==> src/rtl/ag32gbd_sram_arbiter.sv <==
// Cartridge SRAM bus owner: arbitrates cart path vs image writer and
// sequences each access as SETUP / STROBE / HOLD with registered strobes.
//
// Ports:
//   sys_clock, sys_resetn             clock, async active-low reset
//   cart_req/we/addr/wdata            cart requester (level until ack)
//   cart_ack, cart_rdata              cart completion pulse, read data
//   wr_req/addr/data                  image writer (bank0, 12-bit addr)
//   wr_ack, writer_active             writer completion, writer owns bus
//   sram_addr/dout/dout_en/din        SRAM address and data bus
//   sram_nCS/nWE/nOE                  SRAM control strobes (active low)
module ag32gbd_sram_arbiter #(
  parameter int ADDR_W          = 17,
  parameter int STROBE_CYCLES   = 2,
  parameter int MAX_CART_STREAK = 4
) (
  input  logic              sys_clock,
  input  logic              sys_resetn,
  input  logic              cart_req,
  input  logic              cart_we,
  input  logic [ADDR_W-1:0] cart_addr,
  input  logic [7:0]        cart_wdata,
  output logic              cart_ack,
  output logic [7:0]        cart_rdata,
  input  logic              wr_req,
  input  logic [11:0]       wr_addr,
  input  logic [7:0]        wr_data,
  output logic              wr_ack,
  output logic              writer_active,
  output logic [ADDR_W-1:0] sram_addr,
  output logic [7:0]        sram_dout,
  output logic              sram_dout_en,
  input  logic [7:0]        sram_din,
  output logic              sram_nCS,
  output logic              sram_nWE,
  output logic              sram_nOE
);

  typedef enum logic [1:0] {
    S_IDLE,
    S_SETUP,
    S_STROBE,
    S_HOLD
  } state_t;

  localparam logic [3:0] STRB_LAST = 4'(STROBE_CYCLES - 1);
  localparam logic [3:0] STRK_MAX  = 4'(MAX_CART_STREAK);

  state_t     state_q;
  logic       own_wr_q;
  logic       we_q;
  logic [3:0] cnt_q;
  logic [3:0] streak_q;
  logic [3:0] streak_d;
  logic       grant_wr_d;
  logic       grant_cart_d;

  // Writer wins when the cart is idle or has used up its streak.
  assign grant_wr_d   = wr_req &&
                        (!cart_req || streak_q == STRK_MAX);
  assign grant_cart_d = cart_req && !grant_wr_d;

  always_comb begin
    streak_d = streak_q;
    if (grant_wr_d || !wr_req) begin
      streak_d = '0;
    end else if (grant_cart_d && streak_q != 4'hF) begin
      streak_d = streak_q + 4'd1;
    end
  end

  always_ff @(posedge sys_clock or negedge sys_resetn) begin
    if (!sys_resetn) begin
      state_q       <= S_IDLE;
      own_wr_q      <= 1'b0;
      we_q          <= 1'b0;
      cnt_q         <= '0;
      streak_q      <= '0;
      cart_ack      <= 1'b0;
      wr_ack        <= 1'b0;
      cart_rdata    <= '0;
      writer_active <= 1'b0;
      sram_addr     <= '0;
      sram_dout     <= '0;
      sram_dout_en  <= 1'b0;
      sram_nCS      <= 1'b1;
      sram_nWE      <= 1'b1;
      sram_nOE      <= 1'b1;
    end else begin
      cart_ack <= 1'b0;
      wr_ack   <= 1'b0;
      unique case (state_q)
        S_IDLE: begin
          streak_q <= streak_d;
          if (grant_wr_d) begin
            own_wr_q      <= 1'b1;
            we_q          <= 1'b1;
            sram_addr     <= ADDR_W'(wr_addr);
            sram_dout     <= wr_data;
            sram_dout_en  <= 1'b1;
            sram_nCS      <= 1'b0;
            writer_active <= 1'b1;
            state_q       <= S_SETUP;
          end else if (grant_cart_d) begin
            own_wr_q     <= 1'b0;
            we_q         <= cart_we;
            sram_addr    <= cart_addr;
            sram_dout    <= cart_wdata;
            sram_dout_en <= cart_we;
            sram_nCS     <= 1'b0;
            state_q      <= S_SETUP;
          end
        end
        S_SETUP: begin
          cnt_q    <= '0;
          sram_nWE <= !we_q;
          sram_nOE <= we_q;
          state_q  <= S_STROBE;
        end
        S_STROBE: begin
          if (cnt_q == STRB_LAST) begin
            sram_nWE <= 1'b1;
            sram_nOE <= 1'b1;
            state_q  <= S_HOLD;
            if (own_wr_q) begin
              wr_ack <= 1'b1;
            end else begin
              cart_ack <= 1'b1;
            end
            // Sample read data at the end of the last strobe cycle.
            if (!we_q) begin
              cart_rdata <= sram_din;
            end
          end else begin
            cnt_q <= cnt_q + 4'd1;
          end
        end
        S_HOLD: begin
          sram_nCS      <= 1'b1;
          sram_dout_en  <= 1'b0;
          writer_active <= 1'b0;
          state_q       <= S_IDLE;
        end
        default: state_q <= S_IDLE;
      endcase
    end
  end

endmodule

==> config.mk <==
export PLATFORM = asap7
export DESIGN_NAME = ag32gbd_sram_arbiter
export DESIGN_NICKNAME = d
export VERILOG_FILES = /design/src/rtl/ag32gbd_sram_arbiter.sv
export SDC_FILE = /design/constraint.sdc
export NUM_CORES = 1
export LEC_CHECK = 0
export BUFFER_PORTS_ARGS = -buffer_cell BUFx2_ASAP7_75t_R
export CAP_MARGIN = 40
export CORE_MARGIN = 2
export CORE_UTILIZATION = 52
export CORNER = WC
export CTS_CLUSTER_SIZE = 10
export DETAILED_ROUTE_END_ITERATION = 7
export PLACE_DENSITY = 0.82
export REMOVE_ABC_BUFFERS = 1
export SYNTH_ARGS = -nofsm -noshare
export SYNTH_HDL_FRONTEND = slang
export SYNTH_SLANG_ARGS = --single-unit
export TNS_END_PERCENT = 50
==> constraint.sdc <==
# times in ps, capacitances in fF
create_clock -name sys_clock -period 400 [get_ports sys_clock]
set_input_delay 80 -clock sys_clock [delete_from_list [all_inputs] [get_ports sys_clock]]
set_output_delay 80 -clock sys_clock [all_outputs]
set_load 1 [all_outputs]
==> summary.txt, run 1 <==
Status
  – Run status: finished, final reports clean

Route
  – ANT nets after route: 0
  – DRC violations left: 0
  – M4 WL: 89 um
  – Vias/cell: a little over 6
  – DRT iter0 DRCs: about 100
  – Via count: 2905
  – Final WL: approximately 910 um
  – First-pass DRT Iterations: 4
  – WL per Instance: a little under 2 um
  – Routed length on M2: about 270 um
  – M3 wire length: ~430 um
  – Max layer used: M5

Floorplanning
  – Chip Width: approximately 13 um
  – Site Rows: 31
  – Core region area: between 70 and 80 um^2
  – DIE AREA: 157 um^2
  – Io pins: 98
  – Die height: around 13 um
  – Initial core utilization: 0.534

STA
  – Max Clk Rate: ~2600 MHz
  – RSZ-0062 raised after global routing: no
  – Final critical-path required period: 380 ps
  – Fin crit share: 0.949
  – Final setup violation count: 0
  – Post-route setup TNS: 0 ps
  – Worst clock skew: roughly 9.7 ps
  – Count of pins over their slew limit: 0
  – Slew @ Worst Pin: ~130 ps
  – Relative slew slack: 0.583
  – Fin. Hold Viols: 0

Pwr
  – Switch share: 0.373
  – Lkg Pwr: roughly 420 nW
  – Maximum vdd drop: roughly 3900 uV
  – Combinational Power Share: 0.492
  – Part of the power in registers: 0.404
  – Clock power share: 0.104
  – P_sw: ~0.21 mW
  – Total power: between 0.5 and 0.6 mW
  – Pwr dens: approximately 11000 mW/mm^2
  – Int Power: 0.354 mW

Critical path
  – Reg-to-reg endpoint: cart_rdata[7]
  – Origin of the critical flop-to-flop path: state_q[1]
  – Crit-path max FO: 16
  – Worst setup SP type: flip-flop
  – Worst Path Required: around 460 ps
  – Crit path kind: reg2reg
  – Arrival time worst endpoint: 441 ps
  – Setup slack, reg-to-reg: 20 ps
  – Crit. End Element: flip-flop
  – FF-to-FF path depth: 5

Global routing
  – GRT Overall Usage: 0.0689
  – Vias in the first global route: 2728
  – First-pass GRT wire length: approximately 1400 um
  – Total grt overflow: 0
  – Pin count of the biggest net entering global routing: 38

Layout
  – Area added between synthesis and finish: 30.1%
  – Antenna cells: 0
  – Share of layout cells above drive strength 1: 0.364
  – Nets: about 460

Placed design
  – IO Port Bufs: 97
  – Gp weighted congestion: between 0.5 and 0.6
  – Detailed placement HPWL: between 700 and 800 um

Synthesis
  – XOR/XNOR share of the synthesized area: 0.00423
  – Unique masters post-synth: 33
  – Synth Register Bits: 52
  – Area fraction in compound gates after synthesis: 0.213
  – Combinational family with the most area after synthesis: compound AO/OA/AOI/OAI gates
  – Sequential share of the synthesized area: 0.520
  – Ys Warns: 1
  – Simple-gate share of the synthesized area: 0.153
  – Mapped Cells: 253
  – Mapped cell area: approximately 38 um^2
  – Mean post-synth cell area: around 0.15 um^2
  – Adder-cell share of the synthesized area: 0

Clock tree
  – Hold Buf Count CTS: 1
  – Root buffer cell: BUFx2
  – Post-CTS sizing: 0
  – H-tree Lvls: 2
  – CTS Buf Count: 5
  – CTS max path bufs: 2
  – Clk sinks: 52
  – Postcts setup bufs: 0
  – Clock Latency Late Sink: roughly 88 ps
  – Clock transition at the registers of the reported paths: about 70 ps
  – CTS tree: built

Run
  – Max cap viols: 0

Hold path
  – Worst Hold Class: in2async
==> cell usage in the layout, fill, tap and decap left out, drive strengths merged, types with 2 or more instances in the layout <==
master / netlist / final
BUF: 19 / 121
INV: 53 / 54
DFFASRHQN: 52 / 52
TIEHI: 1 / 52
NOR2: 24 / 24
NAND2: 22 / 22
AO221: 20 / 20
OA21: 12 / 12
AO21: 7 / 7
OAI22: 5 / 5
AO32: 4 / 4
AND2: 3 / 3
OA211: 3 / 3
AND3: 3 / 3
OR3: 3 / 3
OAI21: 3 / 3
OR5: 2 / 2
AND4: 2 / 2
AOI21: 2 / 2
OR2: 2 / 2
OA22: 2 / 2
OR4: 2 / 2
==> flip-flops by register name, indices dropped and copies added (netlist names) <==
name / flops
cart_ack: 1
wr_ack: 1
streak_q: 4
sram_addr: 17
cnt_q: 4
own_wr_q: 1
sram_dout: 8
sram_nWE: 1
sram_nCS: 1
state_q: 2
writer_active: 1
sram_dout_en: 1
we_q: 1
sram_nOE: 1
cart_rdata: 8
==> worst max-delay path, stage by stage (launching register included) <==
cell,delay (ps)
DFFASRHQNx1,123
BUFx6f,46
OR5x1,67
BUFx3,53
NAND2x1,25
OA21x2,35
==> stage by stage <==
stage	setup WS (ps)	area [um^2]	cells	hold WS, ps	utilization
2_1_floorplan	-126	38.3	285	37.2	-
6_report	20.4	49.3	469	12.1	0.695
5_1_grt	6.46	49.3	469	2.81	0.695
4_1_cts	20.8	49.3	469	9.55	0.695
3_3_place_gp	37.3	48.5	460	81.6	0.684
3_5_place_dp	34.2	48.5	460	83.1	0.684
==> cells in the mapped netlist (all sizes together) <==
library cell	n	area [um^2]
OR5	2	0.233
AOI211	1	0.175
AO221	20	2.92
OA22	2	0.292
OAI21	3	0.350
DFFASRHQN	52	19.7
AOI21	2	0.233
NAND3	1	0.160
AOI22	1	0.146
TIEHI	1	0.0437
BUF	19	1.79
NOR2	24	2.10
AND4	2	0.204
NAND2	22	1.92
AO32	4	0.467
OAI22	5	0.729
AND3	3	0.262
AO21	7	0.612
AO31	1	0.233
INV	53	2.32
OA211	3	0.350
OR4	2	0.219
OA21	12	1.22
OA31	1	0.219
AO22	1	0.131
XOR2	1	0.160
AND2	3	0.262
OR3	3	0.262
OR2	2	0.175
==> kinds of logic after synthesis <==
kind of cell           Yosys count
flip-flops                      52
AO/OA/AOI/OAI                   63
buffers and inverters           72
other                            1
AND/OR/NAND/NOR                 64
XOR/XNOR                         1
==> cell type report <==
class                           instances  area [um^2]
Clock buffer                            7        0.642
Tap cell                               62         1.81
Sequential cell                        52         19.7
Inverter                               53         2.32
Timing Repair Buffer                  114         8.46
Fill cell                             410         21.6
Tie cell                               52         2.27
Multi-Input combinational cell        128         14.0
Clock inverter                          1       0.0729
==> worst max path at each step <==
stage	slack, ps	startpoint	endpoint
detailed placement	34	cnt_q[1]	cart_rdata[3]
floorplan	-126	state_q[1]	sram_addr[0]
finish	20	state_q[1]	cart_rdata[7]
CTS	21	state_q[1]	cart_rdata[7]
global route	6	state_q[0]	sram_addr[2]
global placement	37	state_q[1]	cart_rdata[1]
==> per-layer routing <==
metal / up-vias / track usage
M7: - / 0
M6: 0 / 0
M5: 0 / 0.0500
M2: 1528 / 0.134
M3: 210 / 0.134
M1: 1086 / -
M4: 81 / 0.0215
==> power groups by stage <==
stage | sequential [mW] | clock, mW | combinational (mW)
6_report | 0.229 | 0.0586 | 0.279
5_1_grt | 0.232 | 0.0633 | 0.295
3_3_place_gp | 0.231 | 0 | 0.275
3_5_place_dp | 0.232 | 0 | 0.281
2_1_floorplan | 0.236 | 0 | 0.177
4_1_cts | 0.229 | 0.0596 | 0.281
Note: power is estimated with default switching activity, not from simulation.
==> inputs of run 2 (changes only) <==
--- a/config.mk
+++ b/config.mk
@@ -12,6 +12,7 @@
 export CORNER = WC
 export CTS_CLUSTER_SIZE = 10
 export DETAILED_ROUTE_END_ITERATION = 7
+export GPL_TIMING_DRIVEN = 0
 export PLACE_DENSITY = 0.82
 export REMOVE_ABC_BUFFERS = 1
 export SYNTH_ARGS = -nofsm -noshare
==> run 2 against run 1 <==
  * Core utilization increased by 0.53 points
  * Design area up 0.77%
  * Die area unchanged
  * First-iteration DRC count is 22% higher
  * Final cell count increased by 0.21%
  * Sequential share of layout area decreased by 0.30 points
  * Count of clock-buffer cells in the layout is the same
  * Sequential power about the same
  * Routed wire length shrank 2.5%
  * Hold slack improved by 4.7 ps
  * Global-route usage down 0.17 points
  * Via count grew 0.62%
  * Largest power group unchanged
==> summary.txt, run 2 (synthesis results as in run 1) <==
Layout
  – Commonest non-fill, non-tap cell in the layout: BUFx2
  – Design area: slightly below 50 um^2
  – Flip-flop count of the largest register after layout: 17
  – Non-Filler Instances: 470
  – Largest regs: sram_addr x17, cart_rdata x8, sram_dout x8
  – Share of layout cells above drive strength 1: 0.375
  – Fillers: between 300 and 400
  – Commonest cells after routing, fill and taps aside: BUFx2 (115), INVx1 (52), DFFASRHQNx1 (52), TIEHIx1 (52), NOR2x1 (24)
  – Area added between synthesis and finish: 31.1%
  – Area occupied by multi-input gates: 14.2 um^2
  – Nets: around 470
  – Most flop-heavy register: sram_addr
  – Register area: roughly 20 um^2
  – Antenna cells: 0

Global routing
  – Vias in the first global route: approximately 2800
  – First-pass GRT wire length: roughly 1400 um
  – GRT Overall Usage: 0.0672
  – Pin count of the biggest net entering global routing: 28
  – Total grt overflow: 0

Clock tree
  – H-tree Lvls: 2
  – CTS tree: built
  – CTS max path bufs: 2
  – Clock Latency Late Sink: between 80 and 90 ps
  – CTS Buf Count: 5
  – Clock transition at the registers of the reported paths: about 70 ps
  – Root buffer cell: BUFx2
  – Clk sinks: 52

Hold path
  – Worst Hold Class: in2reg

Route
  – Vias/cell: 6.22
  – WL per Instance: between 1.5 and 2 um
  – DRC violations left: 0
  – ANT nets after route: 0
  – First-pass DRT Iterations: 5
  – Final WL: 882 um
  – DRT iter0 DRCs: 126
  – Via count: around 2900

Floorplanning
  – Io pins: about 100
  – Die height: between 10 and 15 um
  – Chip Width: 12.5 um
  – Initial core utilization: 0.534
  – DIE AREA: between 150 and 200 um^2
  – Site Rows: 31
  – Core region area: between 70 and 80 um^2

Placed design
  – IO Port Bufs: between 90 and 100
  – Placed Instance Area: between 40 and 50 um^2
  – Gp weighted congestion: 0.556
  – Detailed placement HPWL: roughly 670 um
  – Pre-CTS WS: -202 ps
  – Placed Cells incl. Taps: approximately 450

STA
  – RSZ-0062 raised after global routing: yes
  – Worst clock skew: 10.4 ps
  – Relative slew slack: 0.518
  – Count of pins over their slew limit: 0
  – Final critical-path required period: about 390 ps
  – Final setup violation count: 0
  – Post-route setup TNS: 0 ps
  – Fin crit share: 0.984
  – Fin. Hold Viols: 0
  – Max Clk Rate: roughly 2500 MHz
  – Slew @ Worst Pin: approximately 150 ps
  – Worst setup margin: around 6.4 ps

Pwr
  – Total power: between 0.5 and 0.6 mW
  – P_sw: 0.211 mW
  – Switch share: 0.372
  – Clock power share: 0.099
  – Maximum vdd drop: 3550 uV
  – Pwr dens: roughly 11000 mW/mm^2
  – Lkg Pwr: about 430 nW
  – Int Power: about 0.36 mW
  – Combinational Power Share: 0.494
  – Part of the power in registers: 0.406

Critical path
  – Crit path kind: reg2reg
  – Arrival time worst endpoint: 452 ps
  – Worst Path Required: around 460 ps
  – Worst setup SP type: flip-flop
  – Crit. End Element: flip-flop
  – Crit-path max FO: 16

Status
  – Run status: finished, final reports clean

Run
  – Max cap viols: 0
## run 2: stage by stage
stage                     hold WS [ps]   util
final                             16.8  0.700
after global routing              6.26  0.700
after CTS                         15.0  0.690
after detailed placement          83.8  0.670
after global placement            81.5  0.666
after floorplan                   37.2      -
## run 2: path summary, 6_finish.rpt
path,startpoint,to,slack [ps],cells after the start
worst max-delay path,state_q[0],cart_rdata[1],6,5
worst min-delay path,sram_din[6],cart_rdata[6],17,2
worst max register to register,state_q[0],cart_rdata[1],6,5
worst min register to register,sram_addr[12],sram_addr[12],80,1
max in group asynchronous,sys_resetn,sram_addr[7],263,3
min in group asynchronous,sys_resetn,streak_q[1],23,2
## run 2: timing repair
item | 4_1_cts | 5_1_grt
hold buffers | 1 | 0
gates resized for setup | 2 | 2
pin swaps | 2 | 1
gates cloned | 1 | 0
setup buffers | 6 | 9
endpoints found under the hold margin | 16 | 0
endpoints found under the setup margin | 37 | 23
## run 2: cell type report
class                      count  area share
multi-input combinational    129       0.287
inverter                      53      0.0469
clock inverter                 1     0.00147
sequential                    52       0.397
timing repair buffer         114       0.173
clock buffer                   7      0.0129
tie                           52      0.0458
tap                           62      0.0364
## run 2: power groups by stage
stage / registers [mW] / clock network, mW / logic, mW
3_5_place_dp: 0.242 / 0 / 0.258
4_1_cts: 0.231 / 0.0573 / 0.277
5_1_grt: 0.234 / 0.0614 / 0.298
3_3_place_gp: 0.240 / 0 / 0.255
6_report: 0.230 / 0.0563 / 0.280
2_1_floorplan: 0.236 / 0 / 0.177
## run 2: per-layer routing
layer	up-vias	routed length (um)	track usage	part of all wire
M7	-	0	0	0
M6	0	0	0	0
M5	0	116	0.0433	0.13
M4	80	90	0.0189	0.10
M3	233	412	0.133	0.47
M2	1519	262	0.135	0.30
M1	1091	-	-	-
## run 2: worst max-delay path, stage by stage, from the launching register on
cell         delay, ps
DFFASRHQNx1        110
BUFx3               38
NAND3x1             19
OR5x2              126
NAND2x1             35
OA21x2              37
==> inputs of run 3 (changes only) <==
--- a/config.mk
+++ b/config.mk
@@ -15,6 +15,7 @@
 export GPL_TIMING_DRIVEN = 0
 export PLACE_DENSITY = 0.82
 export REMOVE_ABC_BUFFERS = 1
+export SETUP_SLACK_MARGIN = 20.0
 export SYNTH_ARGS = -nofsm -noshare
 export SYNTH_HDL_FRONTEND = slang
 export SYNTH_SLANG_ARGS = --single-unit
==> run 3 against run 2 <==
  * Worst setup slack improved by 18 ps
  * Combinational power increased by 5%
  * Non-clock buffer count increased by 4
  * Count of clock-buffer cells in the layout unchanged
  * Sequential power about the same
  * Power increased by 2.1%
  * Core utilization increased by 1.0 points
  * Via count increased by 1.8%
  * Critical endpoint is now cart_rdata[5]
==> summary.txt, run 3 (synthesis results as in run 1) <==
Run
  – Max cap viols: 0

Global routing
  – Pin count of the biggest net entering global routing: 28
  – First-pass GRT wire length: roughly 1400 um
  – Total grt overflow: 0
  – GRT Overall Usage: 0.0682
  – Vias in the first global route: around 2800

Floorplanning
  – Site Rows: 31
  – Io pins: slightly below 100
  – DIE AREA: 157 um^2
  – Die height: ~13 um
  – Chip Width: 12.5 um
  – Core region area: between 70 and 80 um^2
  – Initial core utilization: 0.534

Route
  – M3 wire length: between 400 and 500 um
  – Final WL: around 910 um
  – Vias/cell: roughly 6.3
  – DRC violations left: 0
  – Via count: 2976
  – WL per Instance: 1.92 um
  – ANT nets after route: 0
  – First-pass DRT Iterations: 4
  – Max layer used: M5
  – DRT iter0 DRCs: 121
  – Routed length on M2: 265 um
  – M4 WL: between 100 and 150 um

Layout
  – Antenna cells: 0
  – Most flop-heavy register: sram_addr
  – Commonest cells after routing, fill and taps aside: BUFx2 (115), DFFASRHQNx1 (52), TIEHIx1 (52), INVx1 (51), NOR2x1 (24)
  – Nets: 470
  – Share of layout cells above drive strength 1: 0.385
  – Fillers: around 370
  – Commonest non-fill, non-tap cell in the layout: BUFx2
  – Non-Filler Instances: approximately 480
  – Area added between synthesis and finish: 33.0%
  – Largest regs: sram_addr x17, cart_rdata x8, sram_dout x8
  – Flip-flop count of the largest register after layout: 17

STA
  – RSZ-0062 raised after global routing: yes
  – Fin. Hold Viols: 0
  – Max Clk Rate: 2670 MHz
  – Count of pins over their slew limit: 0
  – Final setup violation count: 0
  – Relative slew slack: 0.561
  – Slew @ Worst Pin: 141 ps
  – Worst clock skew: between 10 and 15 ps
  – Fin crit share: 0.938
  – Worst hold slack: about 15 ps
  – Final critical-path required period: about 380 ps

Critical path
  – Crit-path max FO: 6
  – Slowest CP cell: DFFASRHQNx1
  – Crit path kind: reg2reg
  – Setup slack, reg-to-reg: approximately 25 ps
  – Worst Path Required: around 460 ps
  – Largest delay contributor family on the critical path: flip-flops
  – Worst setup SP type: flip-flop
  – Arrival time worst endpoint: between 400 and 500 ps
  – WP buf/inv: 1
  – Max incr delay on CP: roughly 140 ps
  – Crit. End Element: flip-flop
  – CP Cell Sequence: NAND3x1 -> OR5x2 -> BUFx2 -> NAND2x1 -> OA21x2

Placed design
  – Detailed placement HPWL: around 670 um
  – Placed Cells incl. Taps: 445
  – Gp weighted congestion: around 0.56
  – IO Port Bufs: 97

Clock tree
  – Root buffer cell: BUFx2
  – Clock transition at the registers of the reported paths: around 68 ps
  – H-tree Lvls: 2
  – Clk sinks: 52
  – Clock Latency Late Sink: between 80 and 90 ps
  – CTS max path bufs: 2
  – CTS Buf Count: 5
  – CTS tree: built

Status
  – Run status: finished, final reports clean

Hold path
  – Worst Hold Class: in2reg

Pwr
  – Lkg Pwr: around 440 nW
  – Pwr dens: roughly 11000 mW/mm^2
  – Maximum vdd drop: about 3700 uV
-- run 3: cell types whose count changed in the layout (fill, tap and decap cells not counted) --
| cell | previous run | this run |
|---|---|---|
| BUFx6f | 0 | 2 |
| AND3x2 | 1 | 0 |
| AND3x4 | 0 | 1 |
| BUFx3 | 4 | 5 |
| BUFx4f | 0 | 1 |
| INVx1 | 52 | 51 |
| INVx2 | 1 | 2 |
| OA21x2 | 12 | 13 |
-- run 3: power breakdown --
part           switching, mW  internal [mW]  leakage (nW)
Clock                 0.0353         0.0211          11.0
Combinational          0.142          0.151           314
Sequential            0.0375          0.191           120
Total                  0.215          0.363           445
-- run 3: per-layer routing --
layer | up-vias | GRT usage
M3 | 230 | 0.137
M5 | 0 | 0.0433
M1 | 1103 | -
M4 | 78 | 0.0189
M2 | 1565 | 0.136
M7 | - | 0
M6 | 0 | 0
-- run 3: repair_timing --
item | in CTS | in global routing
pin swaps | 2 | 2
hold endpoints to repair | 16 | 0
hold buffers | 1 | 0
setup buffers | 14 | 5
endpoints found under the setup margin | 46 | 33
resized for setup | 2 | 6
gates cloned | 1 | 1
-- run 3: path summary, 6_finish.rpt --
kind,start,end,depth (start not counted)
worst max-delay path,cnt_q[2],cart_rdata[5],5
worst min-delay path,sram_din[6],cart_rdata[6],2
worst max register to register,cnt_q[2],cart_rdata[5],5
worst min register to register,sram_addr[12],sram_addr[12],1
max in group asynchronous,sys_resetn,sram_addr[7],3
min in group asynchronous,sys_resetn,streak_q[1],2
-- run 3: final cells by class --
| type | count | area [um^2] | share of cell area |
|---|---|---|---|
| tie cells | 52 | 2.27 | 0.0451 |
| inverters | 53 | 2.35 | 0.0466 |
| multi-input cells | 130 | 14.4 | 0.287 |
| repair buffers | 118 | 9.11 | 0.181 |
| clock inverters | 1 | 0.0729 | 0.00145 |
| flip-flops and latches | 52 | 19.7 | 0.391 |
| well taps | 62 | 1.81 | 0.0359 |
| clock buffers | 7 | 0.642 | 0.0127 |
-- run 3: worst reg2reg max path, delay by kind of cell, from the launching register on --
kind	cells	stage delay, ps
AOI/OAI and AO/OA	1	35
buffers and inverters	1	45
DFF	1	137
and+or+nand+nor	3	133
-- run 3: per-stage QoR --
step | utilization | cell area [um^2] | setup WS [ps] | power, mW | TNS (ps)
global placement | 0.666 | 47.2 | -205 | 0.495 | -5171
finish | 0.710 | 50.4 | 24.8 | 0.578 | 0
CTS | 0.699 | 49.6 | 10.8 | 0.569 | 0
detailed placement | 0.670 | 47.6 | -202 | 0.501 | -5162
floorplan | - | 38.3 | -126 | 0.413 | -2920
global route | 0.710 | 50.4 | 17.2 | 0.605 | 0
